<file path="config.mk">
export PLATFORM = ihp-sg13g2
export DESIGN_NAME = hdmi_pattern_gen
export DESIGN_NICKNAME = d
export VERILOG_FILES = /design/src/rtl/hdmi_pattern_gen.sv
export SDC_FILE = /design/constraint.sdc
export NUM_CORES = 1
export LEC_CHECK = 0
export BUFFER_PORTS_ARGS = -buffer_cell sg13g2_buf_2
export CAP_MARGIN = 0
export CELL_PAD_IN_SITES_DETAIL_PLACEMENT = 1
export CELL_PAD_IN_SITES_GLOBAL_PLACEMENT = 1
export CORE_UTILIZATION = 25
export DETAILED_ROUTE_END_ITERATION = 10
export PLACE_DENSITY_LB_ADDON = 0.1
export SYNTH_ARGS = -nofsm -noshare
export SYNTH_HDL_FRONTEND = slang
export SYNTH_SLANG_ARGS = --single-unit
</file>
<file path="constraint.sdc">
create_clock -name pixclk -period 2.6 [get_ports pixclk]
set_clock_uncertainty 0.2 [all_clocks]
set_input_delay 0.13 -clock pixclk [delete_from_list [all_inputs] [get_ports pixclk]]
set_output_delay 0.13 -clock pixclk [all_outputs]
set_load 0.01 [all_outputs]
</file>
<file path="src/rtl/hdmi_pattern_gen.sv">
// hdmi_pattern_gen: self-timed video test-pattern source for the TMDS encoder.
// Generates raster timing from its own x/y counters, picks one of several
// patterns per frame and presents RGB, syncs, DE and position one pixclk later.
module hdmi_pattern_gen #(
  parameter int H_ACTIVE   = 640,
  parameter int H_FP       = 16,
  parameter int H_SYNC     = 96,
  parameter int H_BP       = 48,
  parameter int V_ACTIVE   = 480,
  parameter int V_FP       = 10,
  parameter int V_SYNC     = 2,
  parameter int V_BP       = 33,
  parameter int COLOR_W    = 8,
  parameter int CNT_W      = 12,
  parameter int CHECK_LOG2 = 5,
  parameter bit SYNC_POL   = 1'b0
) (
  input  logic                   pixclk,
  input  logic                   reset,
  input  logic [2:0]             mode,
  input  logic                   scroll_en,
  input  logic [3*COLOR_W-1:0]   solid_rgb,
  output logic [COLOR_W-1:0]     red,
  output logic [COLOR_W-1:0]     green,
  output logic [COLOR_W-1:0]     blue,
  output logic                   hsync,
  output logic                   vsync,
  output logic                   de,
  output logic [CNT_W-1:0]       cntX,
  output logic [CNT_W-1:0]       cntY,
  output logic                   frame_start,
  output logic [7:0]             frame_cnt
);

  localparam int H_TOTAL = H_ACTIVE + H_FP + H_SYNC + H_BP;
  localparam int V_TOTAL = V_ACTIVE + V_FP + V_SYNC + V_BP;
  // Only the low bits of the scrolled x are ever looked at, so the adder is
  // sized to cover the checker bit and the grey-ramp bits and nothing more.
  localparam int XS_W = (CHECK_LOG2 + 1 > COLOR_W) ? CHECK_LOG2 + 1 : COLOR_W;

  localparam logic [CNT_W-1:0] H_LAST   = CNT_W'(H_TOTAL - 1);
  localparam logic [CNT_W-1:0] V_LAST   = CNT_W'(V_TOTAL - 1);
  localparam logic [CNT_W-1:0] H_ACT_L  = CNT_W'(H_ACTIVE);
  localparam logic [CNT_W-1:0] V_ACT_L  = CNT_W'(V_ACTIVE);
  localparam logic [CNT_W-1:0] H_HALF   = CNT_W'(H_ACTIVE / 2);
  localparam logic [CNT_W-1:0] V_HALF   = CNT_W'(V_ACTIVE / 2);
  localparam logic [CNT_W-1:0] HS_BEG   = CNT_W'(H_ACTIVE + H_FP);
  localparam logic [CNT_W-1:0] HS_END   = CNT_W'(H_ACTIVE + H_FP + H_SYNC);
  localparam logic [CNT_W-1:0] VS_BEG   = CNT_W'(V_ACTIVE + V_FP);
  localparam logic [CNT_W-1:0] VS_END   = CNT_W'(V_ACTIVE + V_FP + V_SYNC);
  localparam logic [CNT_W-1:0] BAR_LAST = CNT_W'(H_ACTIVE / 8 - 1);
  localparam logic [COLOR_W-1:0] FULL   = {COLOR_W{1'b1}};

  // ---------------------------------------------------------------------
  // Raster counters, bar sub-counter, frame counter and per-frame settings
  // ---------------------------------------------------------------------
  logic [CNT_W-1:0]     x_q, x_d;
  logic [CNT_W-1:0]     y_q, y_d;
  logic [CNT_W-1:0]     bar_px_q, bar_px_d;
  logic [2:0]           bar_idx_q, bar_idx_d;
  logic [7:0]           frame_cnt_q, frame_cnt_d;
  logic [2:0]           mode_q, mode_d;
  logic                 scroll_q, scroll_d;
  logic [3*COLOR_W-1:0] solid_q, solid_d;

  logic x_wrap;
  logic y_wrap;
  logic at_origin;

  // Next raster position; the frame settings follow the live inputs only on
  // the (0,0) cycle, so the *_d values are also what governs the current pixel
  always_comb begin
    x_wrap    = (x_q == H_LAST);
    y_wrap    = (y_q == V_LAST);
    at_origin = (x_q == '0) && (y_q == '0);

    x_d = x_wrap ? '0 : x_q + 1'b1;

    y_d = y_q;
    if (x_wrap) begin
      y_d = y_wrap ? '0 : y_q + 1'b1;
    end

    frame_cnt_d = frame_cnt_q;
    if (x_wrap && y_wrap) begin
      frame_cnt_d = frame_cnt_q + 8'd1;
    end

    // Bar index tracks x / (H_ACTIVE/8) without a divider
    bar_px_d  = bar_px_q + 1'b1;
    bar_idx_d = bar_idx_q;
    if (x_wrap) begin
      bar_px_d  = '0;
      bar_idx_d = '0;
    end else if (bar_px_q == BAR_LAST) begin
      bar_px_d  = '0;
      bar_idx_d = bar_idx_q + 3'd1;
    end

    mode_d   = at_origin ? mode      : mode_q;
    scroll_d = at_origin ? scroll_en : scroll_q;
    solid_d  = at_origin ? solid_rgb : solid_q;
  end

  // Counter and frame-setting registers
  always_ff @(posedge pixclk) begin
    if (reset) begin
      x_q         <= '0;
      y_q         <= '0;
      bar_px_q    <= '0;
      bar_idx_q   <= '0;
      frame_cnt_q <= '0;
      mode_q      <= '0;
      scroll_q    <= 1'b0;
      solid_q     <= '0;
    end else begin
      x_q         <= x_d;
      y_q         <= y_d;
      bar_px_q    <= bar_px_d;
      bar_idx_q   <= bar_idx_d;
      frame_cnt_q <= frame_cnt_d;
      mode_q      <= mode_d;
      scroll_q    <= scroll_d;
      solid_q     <= solid_d;
    end
  end

  // ---------------------------------------------------------------------
  // Pattern generation for the pixel at (x_q, y_q)
  // ---------------------------------------------------------------------
  logic               active_px;
  logic               left_px;
  logic               top_px;
  logic [7:0]         scroll_off;
  logic [XS_W-1:0]    xs;
  logic               chk_bit;
  logic [COLOR_W-1:0] pix_ch [3];

  // Region flags and the horizontally scrolled x used by checker and ramp
  always_comb begin
    active_px  = (x_q < H_ACT_L) && (y_q < V_ACT_L);
    left_px    = (x_q < H_HALF);
    top_px     = (y_q < V_HALF);
    scroll_off = scroll_d ? frame_cnt_q : 8'd0;
    xs         = XS_W'(x_q) + XS_W'(scroll_off);
    chk_bit    = xs[CHECK_LOG2] ^ y_q[CHECK_LOG2];
  end

  // One colour channel per iteration: 0 = red, 1 = green, 2 = blue
  genvar gi;
  generate
    for (gi = 0; gi < 3; gi++) begin : g_chan
      // Bar channel is full when this idx bit is clear (R:1, G:2, B:0)
      localparam int BAR_BIT   = (gi == 0) ? 1 : ((gi == 1) ? 2 : 0);
      localparam int SOLID_LSB = (2 - gi) * COLOR_W;
      localparam bit IS_R      = (gi == 0);
      localparam bit IS_G      = (gi == 1);
      localparam bit IS_B      = (gi == 2);

      logic               quad_on;
      logic [COLOR_W-1:0] pix;

      // Channel value for the selected pattern, blanked outside the active area
      always_comb begin
        // Bottom-right quadrant is white; the other three light one channel
        quad_on = (!left_px && !top_px)
                | (IS_R &&  left_px &&  top_px)
                | (IS_G && !left_px &&  top_px)
                | (IS_B &&  left_px && !top_px);
        pix = '0;
        if (active_px) begin
          case (mode_d)
            3'd0:    pix = quad_on ? FULL : '0;
            3'd1:    pix = bar_idx_q[BAR_BIT] ? '0 : FULL;
            3'd2:    pix = chk_bit ? '0 : FULL;
            3'd3:    pix = xs[COLOR_W-1:0];
            3'd4:    pix = solid_d[SOLID_LSB +: COLOR_W];
            default: pix = '0;
          endcase
        end
      end

      assign pix_ch[gi] = pix;
    end
  endgenerate

  // ---------------------------------------------------------------------
  // Output pipeline register: everything for one pixel moves together
  // ---------------------------------------------------------------------
  logic [COLOR_W-1:0] red_q, red_d;
  logic [COLOR_W-1:0] green_q, green_d;
  logic [COLOR_W-1:0] blue_q, blue_d;
  logic               hsync_q, hsync_d;
  logic               vsync_q, vsync_d;
  logic               de_q, de_d;
  logic [CNT_W-1:0]   cnt_x_q, cnt_x_d;
  logic [CNT_W-1:0]   cnt_y_q, cnt_y_d;
  logic               frame_start_q, frame_start_d;
  logic [7:0]         frame_cnt_o_q, frame_cnt_o_d;

  // Output values for the current raster position
  always_comb begin
    red_d         = pix_ch[0];
    green_d       = pix_ch[1];
    blue_d        = pix_ch[2];
    de_d          = active_px;
    hsync_d       = ((x_q >= HS_BEG) && (x_q < HS_END)) ? SYNC_POL : ~SYNC_POL;
    vsync_d       = ((y_q >= VS_BEG) && (y_q < VS_END)) ? SYNC_POL : ~SYNC_POL;
    cnt_x_d       = x_q;
    cnt_y_d       = y_q;
    frame_start_d = at_origin;
    frame_cnt_o_d = frame_cnt_q;
  end

  // Output registers; reset drives the idle (blanked, sync inactive) state
  always_ff @(posedge pixclk) begin
    if (reset) begin
      red_q         <= '0;
      green_q       <= '0;
      blue_q        <= '0;
      hsync_q       <= ~SYNC_POL;
      vsync_q       <= ~SYNC_POL;
      de_q          <= 1'b0;
      cnt_x_q       <= '0;
      cnt_y_q       <= '0;
      frame_start_q <= 1'b0;
      frame_cnt_o_q <= '0;
    end else begin
      red_q         <= red_d;
      green_q       <= green_d;
      blue_q        <= blue_d;
      hsync_q       <= hsync_d;
      vsync_q       <= vsync_d;
      de_q          <= de_d;
      cnt_x_q       <= cnt_x_d;
      cnt_y_q       <= cnt_y_d;
      frame_start_q <= frame_start_d;
      frame_cnt_o_q <= frame_cnt_o_d;
    end
  end

  assign red         = red_q;
  assign green       = green_q;
  assign blue        = blue_q;
  assign hsync       = hsync_q;
  assign vsync       = vsync_q;
  assign de          = de_q;
  assign cntX        = cnt_x_q;
  assign cntY        = cnt_y_q;
  assign frame_start = frame_start_q;
  assign frame_cnt   = frame_cnt_o_q;

endmodule

</file>
Word-level counts from Yosys, hierarchy flattened
Index checks and enable logic that the tools add are counted.
{"block": "op_classes", "n_eq_ne": 7, "bitwise": 5, "n_reduce_logical": 17, "addsub": 6, "magnitude_cmp": 8, "n_mux": 17}
{"cell": "8-bit case mux with 5 select lines", "n": 3}
{"cell": "8-bit two-way mux", "n": 8}
{"cell": "12-bit by 1-bit adder with 12-bit output, second input constant", "n": 3}
{"cell": "12-bit by 9-bit < comparator with 1-bit output, second input constant", "n": 3}
{"cell": "12-bit by 10-bit == test with 1-bit output, second input constant", "n": 2}
{"cell": "12-bit zero test", "n": 2}
{"cell": "12-bit by 10-bit < comparator with 1-bit output, second input constant", "n": 2}
{"cell": "24-bit two-way mux", "n": 1}
{"cell": "12-bit by 7-bit == test with 1-bit output, second input constant", "n": 1}
{"cell": "12-bit by 10-bit >= comparator with 1-bit output, second input constant", "n": 1}
{"cell": "12-bit by 9-bit >= comparator with 1-bit output, second input constant", "n": 1}
{"cell": "12-bit by 8-bit < comparator with 1-bit output, second input constant", "n": 1}
{"cell": "12-bit two-way mux", "n": 1}
{"cell": "1-bit logical AND", "n": 9}
{"cell": "8-bit by 1-bit adder with 8-bit output, second input constant", "n": 1}
{"cell": "8-bit adder", "n": 1}
{"cell": "3-bit by 2-bit == test with 1-bit output, second input constant", "n": 2}
{"cell": "2-bit OR reduction", "n": 2}
{"cell": "3-bit by 1-bit adder with 3-bit output, second input constant", "n": 1}
{"cell": "3-bit by 1-bit == test with 1-bit output, second input constant", "n": 1}
{"cell": "3-bit == test, second input constant", "n": 1}
{"cell": "3-bit zero test", "n": 1}
{"cell": "1-bit two-way mux", "n": 3}
{"cell": "3-bit two-way mux", "n": 1}
{"cell": "other kinds (5)", "n": 8}
{"block": "word_totals", "wordCells": 78, "ff_bits": 135, "inputBits": 30, "out_inout_bits": 60}

Logic depth before layout (Yosys ltp)
Gate-level depths: netlist (run 1).
{"block": "depth", "depth_word": 8, "depth_mapped": 13, "mapped_depth_nobuf": 9}

Worst setup path after synthesis (run 1)
No wires, ideal clock.
{"block": "synth_timing", "kind": "reg-to-reg", "startpoint": "register y_q[6], in the netlist cnt_y_d[6]", "endpoint": "register blue_q[1], in the netlist blue[1]", "setup_slack_ns": 0.682, "path_buffers": 4, "period_less_slack_ns": 1.918, "t_required_ns": 2.268, "setup_ns": 0.132, "path_stages_with_launch": 14, "arrival_time_ns": 1.586, "path_cell_list": "dfrbpq_1 -> buf_8 -> nor4_2 -> and4_1 -> and2_1 -> buf_8 -> mux2_1 -> buf_8 -> nand4_1 -> and4_1 -> nor3_2 -> and2_1 -> buf_8 -> a21oi_2"}
{"block": "synth_via", "elab_chain_cells": 8, "word_cells_on_any_way": 25, "classes_between": "1 x add/sub; 2 x order compare; 4 x eq/ne; 7 x mux; 3 x bitwise; 8 x reduce/logical"}
{"element": "start: declaration", "line_no": "58", "source": "logic [CNT_W-1:0] y_q, y_d;"}
{"element": "start signal: assignment", "line_no": "118", "source": "y_q <= y_d;"}
{"element": "12-bit zero test", "line_no": "75", "source": "at_origin = (x_q == '0) && (y_q == '0);"}
{"element": "1-bit logical AND", "line_no": "75"}
{"element": "1-bit two-way mux", "line_no": "101", "source": "scroll_d = at_origin ? scroll_en : scroll_q;"}
{"element": "8-bit two-way mux", "line_no": "144", "source": "scroll_off = scroll_d ? frame_cnt_q : 8'd0;"}
{"element": "8-bit adder", "line_no": "145", "source": "xs = XS_W'(x_q) + XS_W'(scroll_off);"}
{"element": "1-bit bitwise XOR", "line_no": "146", "source": "chk_bit = xs[CHECK_LOG2] ^ y_q[CHECK_LOG2];"}
{"element": "8-bit two-way mux", "line_no": "175", "source": "3'd2: pix = chk_bit ? '0 : FULL;"}
{"element": "8-bit case mux with 5 select lines", "line_no": "172", "source": "case (mode_d)"}
{"element": "end signal: assignment", "line_no": "231", "source": "blue_q <= blue_d;"}
{"element": "end: declaration", "line_no": "192", "source": "logic [COLOR_W-1:0] blue_q, blue_d;"}
Several ways; a longest one is shown, not always the timed one.
A chain may end at the register's enable or synchronous reset.

Worst setup path in the final report (run 1)
{"block": "layout_timing", "startpoint": "register x_q[1], in the netlist cnt_x_d[1]", "endpoint": "register blue_q[3], in the netlist blue[3]"}
{"block": "layout_via", "elab_chain_cells": 8, "word_cells_on_any_way": 25, "classes_between": "1 x add/sub; 2 x order compare; 4 x eq/ne; 7 x mux; 3 x bitwise; 8 x reduce/logical"}
{"element": "start: declaration", "line_no": "57", "source": "logic [CNT_W-1:0] x_q, x_d;"}
{"element": "start signal: assignment", "line_no": "108", "source": "x_q <= '0;"}
{"element": "start signal: assignment", "line_no": "117", "source": "x_q <= x_d;"}
{"element": "12-bit zero test", "line_no": "75"}
{"element": "1-bit logical AND", "line_no": "75"}
{"element": "1-bit two-way mux", "line_no": "101"}
{"element": "8-bit two-way mux", "line_no": "144"}
{"element": "8-bit adder", "line_no": "145"}
{"element": "1-bit bitwise XOR", "line_no": "146"}
{"element": "8-bit two-way mux", "line_no": "175"}
{"element": "8-bit case mux with 5 select lines", "line_no": "172"}
Several ways; a longest one is shown, not always the timed one.

==> results of run 1 <==
## per-layer routing
metal / up-vias / global-route usage (%)
Metal2: 2156 / 12.9
Metal4: 0 / 0
Metal5: - / 0
Metal1: 2638 / -
Metal3: 12 / 8.91
## worst max-delay path, stage by stage (launching register included)
cell and delay, ps:
dfrbpq_1 240, nor2_1 170, o21ai_1 140, a221oi_1 340
a21o_1 200, nand4_1 210, and4_1 160, nor3_2 180
and2_1 290, a21oi_2 100
## report_power, final
| group | switching [uW] | internal, uW |
|---|---|---|
| clock network | 781 | 1830 |
| registers | 27.7 | 2940 |
| logic | 218 | 189 |
| total | 1030 | 4960 |
## cells by family after synthesis
kind of cell	synth area share, %
AOI/OAI and AO/OA	7.37
xor gates and xnor gates	6.50
buffers and inverters	5.53
DFF	55.8
muxes	4.75
other	0.0613
and+or+nand+nor	20.0
## registers in the layout, indices dropped and copies added, names as in the netlist, 3 cells and up
name,flops
cnt_y_d,12
mode_q,3
frame_cnt,8
bar_idx_q,3
cntX,12
red,8
solid_q,24
cntY,12
bar_px_q,12
blue,8
green,8
frame_cnt_o_d,8
cnt_x_d,12
## Yosys cell counts, types with 8 or more instances
| cell type | n | area (sq um) |
|---|---|---|
| a21oi_1 | 31 | 281 |
| a21oi_2 | 21 | 305 |
| a22oi_1 | 10 | 108 |
| and2_1 | 14 | 127 |
| buf_1 | 30 | 218 |
| buf_8 | 9 | 212 |
| dfrbpq_1 | 135 | 6610 |
| inv_1 | 11 | 59.9 |
| mux2_1 | 31 | 562 |
| nand2_1 | 46 | 334 |
| nand3_1 | 12 | 109 |
| nand4_1 | 10 | 109 |
| nor2_1 | 78 | 566 |
| nor2b_1 | 61 | 553 |
| nor3_1 | 8 | 72.6 |
| o21ai_1 | 9 | 81.6 |
| xnor2_1 | 28 | 406 |
| xor2_1 | 25 | 363 |
## layout make-up
type,count,area [sq um]
Fill cell,3309,31400
Timing Repair Buffer,157,1560
Inverter,11,59.9
Sequential cell,135,6610
Clock buffer,49,1500
Tie cell,135,980
Clock inverter,7,38.1
Multi-Input combinational cell,427,4570
## per-stage QoR
| stage | hold WS, ps | power, uW | util (%) |
|---|---|---|---|
| after floorplan | 35.8 | 3270 | - |
| after global placement | 84.3 | 3380 | 28.5 |
| after detailed placement | 98.4 | 3380 | 28.5 |
| after CTS | 66.9 | 6050 | 32.8 |
| after global routing | 94.7 | 6200 | 32.8 |
| final | 90.8 | 5990 | 32.8 |
## path summary, 6_finish.rpt
path | from | endpoint | cells after the start
worst max-delay path | cnt_x_d[1] | blue[3] | 9
worst min register to register | bar_px_q[0] | bar_px_q[0] | 1
worst max register to register | cnt_x_d[1] | blue[3] | 9
worst min-delay path | scroll_en | scroll_q | 4
==> flow_summary.json, run 1 <==
{
  "status": "finished with violations",
  "failed_checks": "fanout limit",
  "stdcell_area_sq_um": 15300,
  "yosys.cell_types.count": 31,
  "clockBufferDepth": 3,
  "synth-main-ff-cell": "dfrbpq_1",
  "hold_class": "input port to flop",
  "clock.fmax_mhz": 426,
  "required_ps": 2640,
  "fp.coreArea_sq_um": 46700,
  "fin_crit_ps": 2350,
  "critPathCaptureType": "flop",
  "crit_path_start_kind": "flop",
  "drt-total-wl_mm": 25.1,
  "postCtsSetupRepairBufs": 0,
  "io_pins": 90,
  "total_leakage_power_uw": 1.98,
  "grt_pass1_vias": 5385,
  "via_count": 4806,
  "grt_pass1_wl_mm": 39.1,
  "route.metal4.wl_um": 58,
  "ys_warn_count": 1,
  "layout.nets": 946,
  "reg2reg_setup_slack_ps": 250,
  "wl_metal2_mm": 13.6,
  "taps": 0,
  "routed_via_density": 5.22,
  "area_growth_pct": 29.4,
  "route.detailed.drc": 0,
  "critPathKind": "flop to flop",
  "hold_violations": 0,
  "ctsHtreeMaxLevel": 5,
  "diodes": 0,
  "slew_viol_final": 0,
  "gp_congestion": 0.493,
  "grt_max_degree": 17,
  "powerDensity_nw_per_um2": 391,
  "cts.clk_slew.worst_paths_ps": 30,
  "initial_utilization_pct": 25.3,
  "pre_cts_ws_ps": 229,
  "first_iter_violations": 150,
  "highest_layer": "Metal4",
  "numPortBuffers": 89,
  "placed_cells": 837,
  "fin_setup_tns_ps": 0,
  "wire_per_inst_um": 27.3,
  "detail_route.first_pass.iterations": 4,
  "drive_above_1_share_pct": 18.3,
  "arrival_ps": 2380,
  "fanout_violations": 1,
  "cts_tree": "built",
  "overflow": 0,
  "setup_ws_ps": 254,
  "tightestPinTransition_ps": 370,
  "synth_seq_cells": 135,
  "wl_metal3_mm": 11.5,
  "final_cell_mix": "135 x dfrbpq_1, 135 x tiehi, 89 x buf_2, 78 x nor2_1, 61 x nor2b_1",
  "clock-sinks": 135,
  "rsz0062_at_grt": "false",
  "cts_made_buffers": 49,
  "setup_viol": 0,
  "synth_cells": 627,
  "clock_latency_ps": 370,
  "avgSynthCellArea_sq_um": 18.9,
  "fp-row-count": 57,
  "finalCritPeriodShare_pct": 90.2,
  "die_height_um": 253,
  "synth_seq_area_share_pct": 55.8,
  "placed_area_sq_um": 13300,
  "die_area_sq_um": 63800,
  "dp_hpwl_mm": 19.4,
  "maxCapViolCount": 0,
  "antenna_found_initial": 0,
  "cp_max_fo": 7,
  "irDropWorstVdd_mv": 9.02,
  "die_w_um": 253,
  "postCtsResizedCells": 0,
  "clockRootBuffer": "buf_8",
  "grt.total_usage_pct": 5.35,
  "slew-limit-headroom_pct": 85.2,
  "layoutNonFillerInstCount": 921,
  "drtAntennaViolNets": 0,
  "syn-cell-area_sq_um": 11800,
  "cts_hold_buf": 28
}
Note: power is estimated with default switching activity, not from simulation.
==> inputs of run 2 (changes only) <==
Settings changed: CAP_MARGIN 0 to 20, CORE_UTILIZATION 25 to 47.
==> flow_summary.json, run 2 (synthesized netlist as in run 1, its figures left out) <==
{
  "status": "finished with violations",
  "failed_checks": "fanout limit",
  "cts_hold_buf": 28,
  "postCtsSetupRepairBufs": 0,
  "cts.clk_slew.worst_paths_ps": 30,
  "layout.nets": 944,
  "grt_max_degree": 17,
  "setup_ws_ps": 169,
  "taps": 0,
  "clock-sinks": 135,
  "total_leakage_power_uw": 0.591,
  "grt_pass1_vias": 5447,
  "cp_max_fo": 7,
  "critPathCaptureType": "flop",
  "critPathKind": "flop to flop",
  "fanout_violations": 1,
  "slew_viol_final": 0,
  "wire_per_inst_um": 26.3,
  "cts_tree": "built",
  "crit_chain": "buf_1 -> a22oi_1 -> o21ai_1 -> a221oi_1 -> a21o_1 -> nand4_1 -> and4_1 -> nor3_2 -> and2_1 -> a21oi_2",
  "area_growth_pct": 29.2,
  "setup_viol": 0,
  "hold_path_depth": 4,
  "arrival_ps": 2470,
  "clockBufferDepth": 3,
  "overflow": 0,
  "via_count": 4933,
  "rsz0062_at_grt": "false",
  "clockRootBuffer": "buf_8",
  "r2r_end": "green[4]",
  "maxCapViolCount": 0,
  "fp-row-count": 41,
  "finalCritPeriodShare_pct": 93.5,
  "initial_utilization_pct": 48.2,
  "route.detailed.drc": 0,
  "gp_congestion": 0.486,
  "first_iter_violations": 214,
  "slew-limit-headroom_pct": 85.7,
  "reg2regPathDepth": 10,
  "reg2reg_setup_slack_ps": 170,
  "hold_violations": 0,
  "grt.total_usage_pct": 8.89,
  "cts_made_buffers": 49,
  "numPortBuffers": 89,
  "worst_path_max_delay_cell": "a221oi_1",
  "fin_setup_tns_ps": 0,
  "io_pins": 90,
  "hp-start": "scroll_en",
  "antenna_found_initial": 0,
  "ctsHtreeMaxLevel": 5,
  "die_area_sq_um": 37500,
  "regMostFlops": "solid_q",
  "final_cell_mix": "135 x dfrbpq_1, 135 x tiehi, 90 x buf_2, 78 x nor2_1, 61 x nor2b_1",
  "drive_above_1_share_pct": 18.4,
  "powerDensity_nw_per_um2": 390,
  "hold_class": "input port to flop",
  "largest_reg_flops": 24,
  "required_ps": 2640,
  "drt-total-wl_mm": 24.2,
  "die_w_um": 194,
  "irDropWorstVdd_mv": 3.94,
  "fp.coreArea_sq_um": 24500,
  "postCtsResizedCells": 0,
  "routed_via_density": 5.37,
  "fin_crit_ps": 2430,
  "clock.fmax_mhz": 411,
  "detail_route.first_pass.iterations": 4,
  "crit_path_start_kind": "flop",
  "max_stage_delay_ps": 320,
  "grt_pass1_wl_mm": 37.8,
  "pre_cts_ws_ps": 242,
  "tightestPinTransition_ps": 359,
  "clock_latency_ps": 370,
  "dp_hpwl_mm": 17.3,
  "drtAntennaViolNets": 0,
  "utilization_pct": 62.4,
  "min_to": "scroll_q",
  "die_height_um": 194,
  "r2r-start": "cnt_x_d[1]",
  "diodes": 0
}
[run 2: cell count changes in the layout (fill, tap and decap cells not counted), sizes merged]
cell / previous run / this run
buf: 178 / 176
[run 2: metal layers]
| layer | routed length [um] | GRT usage [%] | vias to the layer above |
|---|---|---|---|
| Metal5 | 2 | 0 | - |
| Metal4 | 414 | 0.142 | 2 |
| Metal3 | 9720 | 12.8 | 61 |
| Metal2 | 14100 | 23.8 | 2237 |
| Metal1 | - | - | 2633 |
[run 2: layout make-up]
type	instances	area (sq um)
tie cells	135	980
multi-input cells	427	4570
flip-flops and latches	135	6610
clock buffers	49	1500
repair buffers	155	1540
fillers	1534	9240
clock inverters	7	38.1
inverters	11	59.9
[run 2: worst max-delay path by stage]
stage,start,end,slack [ps],cells after the start
2_1_floorplan,cnt_y_d[6],blue[1],680,13
3_3_place_gp,cnt_x_d[1],green[5],370,10
3_5_place_dp,cnt_x_d[1],green[0],240,10
4_1_cts,cnt_x_d[1],green[4],220,10
5_1_grt,cnt_x_d[1],green[3],7,10
6_report,cnt_x_d[1],green[4],170,10
[run 2: metrics by stage]
| stage | cells | hold slack [ps] | area (sq um) | total power [uW] |
|---|---|---|---|---|
| 6_report | 919 | 61.3 | 15300 | 5970 |
| 5_1_grt | 919 | 59.1 | 15300 | 6160 |
| 4_1_cts | 919 | 38.3 | 15300 | 5990 |
| 3_5_place_dp | 835 | 97.9 | 13300 | 3370 |
| 3_3_place_gp | 835 | 85.6 | 13300 | 3350 |
| 2_1_floorplan | 761 | 35.8 | 12800 | 3270 |
[run 2: where the power goes]
part           total [uW]  internal, uW  switching, uW
sequential           2970          2940           24.6
combinational         416           188            227
clock                2590          1830            759
[run 2: critical path: cells and delay by family (launching register included)]
kind / cells / cell delay [ps]
AO/OA/AOI/OAI: 5 / 870
buffers and inverters: 1 / 150
flip-flops: 1 / 220
AND/OR/NAND/NOR: 4 / 850
==> inputs of run 3 (changes only) <==
Settings changed: ABC_AREA set to 1, CORE_UTILIZATION 47 to 46.
==> flow_summary.json, run 3 <==
{
  "dp_hpwl_mm": 18.8,
  "route.metal4.wl_um": 761,
  "drive_above_1_share_pct": 19.1,
  "clock_latency_ps": 370,
  "cts.clk_slew.worst_paths_ps": 30,
  "ys_warn_count": 1,
  "cts_tree": "built",
  "fp.coreArea_sq_um": 23600,
  "drt-total-wl_mm": 25.7,
  "finalCritPeriodShare_pct": 92.5,
  "grt_util_metal2_pct": 26.4,
  "required_ps": 2650,
  "regMostFlops": "solid_q",
  "r2r_end": "red[1]",
  "clockBufferDepth": 3,
  "reg2regPathDepth": 22,
  "synth_largest_area_cell": "dfrbpq_1",
  "grt_pass1_vias": 5777,
  "antenna_found_initial": 0,
  "setup_ws_ps": 194,
  "cts_made_buffers": 49,
  "placed_area_sq_um": 13100,
  "wl_metal2_mm": 14.8,
  "synth_top_area_share_pct": 58.8,
  "gp_congestion": 0.490,
  "clockRootBuffer": "buf_8",
  "synth_cells": 687,
  "hold_violations": 0,
  "detail_route.first_pass.iterations": 4,
  "route.detailed.drc": 0,
  "hold_class": "flop to flop",
  "via_count": 5284,
  "reg2reg_setup_slack_ps": 190,
  "maxCapViolCount": 0,
  "powerDensity_nw_per_um2": 396,
  "routed_via_density": 5.21,
  "avgSynthCellArea_sq_um": 16.4,
  "wire_per_inst_um": 25.4,
  "ctsHtreeMaxLevel": 5,
  "initial_utilization_pct": 47.7,
  "pre_cts_ws_ps": 55.7,
  "grt.total_usage_pct": 9.73,
  "utilization_pct": 64.4,
  "yosys.cell_types.count": 30,
  "setup_viol": 0,
  "fanout_violations": 1,
  "synth-main-ff-cell": "dfrbpq_1",
  "top_usage_layer": "Metal2",
  "synth_seq_area_share_pct": 58.8,
  "largest_reg_flops": 24,
  "critPathCaptureType": "flop",
  "crit_path_start_kind": "flop",
  "gr-usage-metal4_pct": 0,
  "critPathLaunch": "cnt_x_d[4]",
  "overflow": 0,
  "final_common_cell": "nor2_1",
  "grt_max_degree": 17,
  "io_pins": 90,
  "cp_max_fo": 7,
  "stdcell_area_sq_um": 15200,
  "slew-limit-headroom_pct": 84.8,
  "grt_pass1_wl_mm": 40.4,
  "tightestPinTransition_ps": 382,
  "drtAntennaViolNets": 0,
  "clock-sinks": 135,
  "layout.nets": 1040,
  "synth_most_common_cell": "nor2_1",
  "taps": 0,
  "first_iter_violations": 210,
  "diodes": 0,
  "slew_viol_final": 0,
  "fp-row-count": 40,
  "wl_metal3_mm": 10.1,
  "numPortBuffers": 89,
  "die_height_um": 191,
  "metal3_usage_pct": 13.9,
  "critPathKind": "flop to flop",
  "netlist_top_cells_area": "dfrbpq_1 59%, nor2_1 9.3%, nor3_1 5.2%, inv_1 3.4%, o21ai_1 3.0%",
  "irDropWorstVdd_mv": 18.5,
  "die_area_sq_um": 36600,
  "die_w_um": 191,
  "area_growth_pct": 35.1,
  "clock.fmax_mhz": 416,
  "syn-cell-area_sq_um": 11200,
  "arrival_ps": 2460,
  "failed_checks": "fanout limit",
  "final_cell_mix": "138 x nor2_1, 135 x dfrbpq_1, 135 x tiehi, 91 x buf_2, 78 x inv_1",
  "r2r-start": "cnt_x_d[4]",
  "cp-endpoint": "red[1]",
  "synth_common_cells": "144 x nor2_1, 135 x dfrbpq_1, 71 x inv_1",
  "status": "finished with violations",
  "synth_seq_cells": 135,
  "total_leakage_power_uw": 0.523,
  "fin_crit_ps": 2410
}
run 3: timing repair:
item	4_1_cts	5_1_grt
hold buffers	28	0
setup buffers	0	6
endpoints found under the setup margin	0	26
resized for setup	0	8
endpoints found under the hold margin	53	0
run 3: how the worst min path moves through the flow:
stage / from / end / slack [ps] / cells past startpoint
6_report: bar_px_q[0] / bar_px_q[0] / 70 / 1
5_1_grt: bar_px_q[0] / bar_px_q[0] / 90 / 1
4_1_cts: bar_px_q[0] / bar_px_q[0] / 70 / 1
3_5_place_dp: bar_px_q[0] / bar_px_q[0] / 60 / 1
3_3_place_gp: bar_px_q[0] / bar_px_q[0] / 60 / 1
2_1_floorplan: bar_px_q[0] / bar_px_q[0] / 50 / 1
run 3: critical path, stage by stage, from the launching register on:
cell      delay [ps]
dfrbpq_1         250
nor2_2            90
nand2_2           80
nor2_2            80
nand2_2           80
nor2_2            90
nor2_1            70
nor2_2           100
nand3_1          130
o21ai_1          160
nand2_2           80
nand2_2           50
nand2_2           60
nand2_2           40
nand2_2           70
nand3_1           80
nand2_2           70
nand2_1           50
nand2_2           50
nand2_2           80
nand2_2          180
nor2b_2          100
nor2_2            40
run 3: area by class of cell:
cell class / instances / area, sq um
Clock buffer: 49 / 1500
Timing Repair Buffer: 160 / 1580
Fill cell: 1535 / 8400
Multi-Input combinational cell: 455 / 4060
Clock inverter: 7 / 38.1
Inverter: 74 / 408
Tie cell: 135 / 980
Sequential cell: 135 / 6610
run 3: per-layer routing:
metal   vias up  part of all wire (%)
Metal1     2821                     -
Metal2     2358                    58
Metal3      101                    39
Metal4        4                   3.0
Metal5        -                  0.23
run 3: cells by family (layout without fill, tap and decap cells):
group / after synthesis / count (layout) / share of synthesized area (%)
AND/OR/NAND/NOR: 378 / 378 / 28.8
flip-flops: 135 / 135 / 58.8
buffers and inverters: 96 / 290 / 5.20
AO/OA/AOI/OAI: 67 / 67 / 5.59
multiplexers: 6 / 6 / 0.969
XOR/XNOR: 4 / 4 / 0.517
other: 1 / 135 / 0.0646
run 3: per-stage QoR:
| step | setup TNS (ps) | power, uW | hold WS (ps) | std cells |
|---|---|---|---|---|
| after floorplan | 0 | 3250 | 45.6 | 821 |
| after detailed placement | 0 | 3400 | 62.3 | 925 |
| final | 0 | 6020 | 67.4 | 1015 |
| after global routing | -25.5 | 6200 | 92.4 | 1015 |
| after CTS | 0 | 6020 | 69.6 | 1009 |
| after global placement | 0 | 3380 | 55.6 | 925 |
run 3: report_power, final:
part | internal [uW] | switching (uW) | total [uW]
clock network | 1830 | 768 | 2600
registers | 2950 | 25.1 | 2980
logic | 180 | 261 | 441
total | 4960 | 1050 | 6020
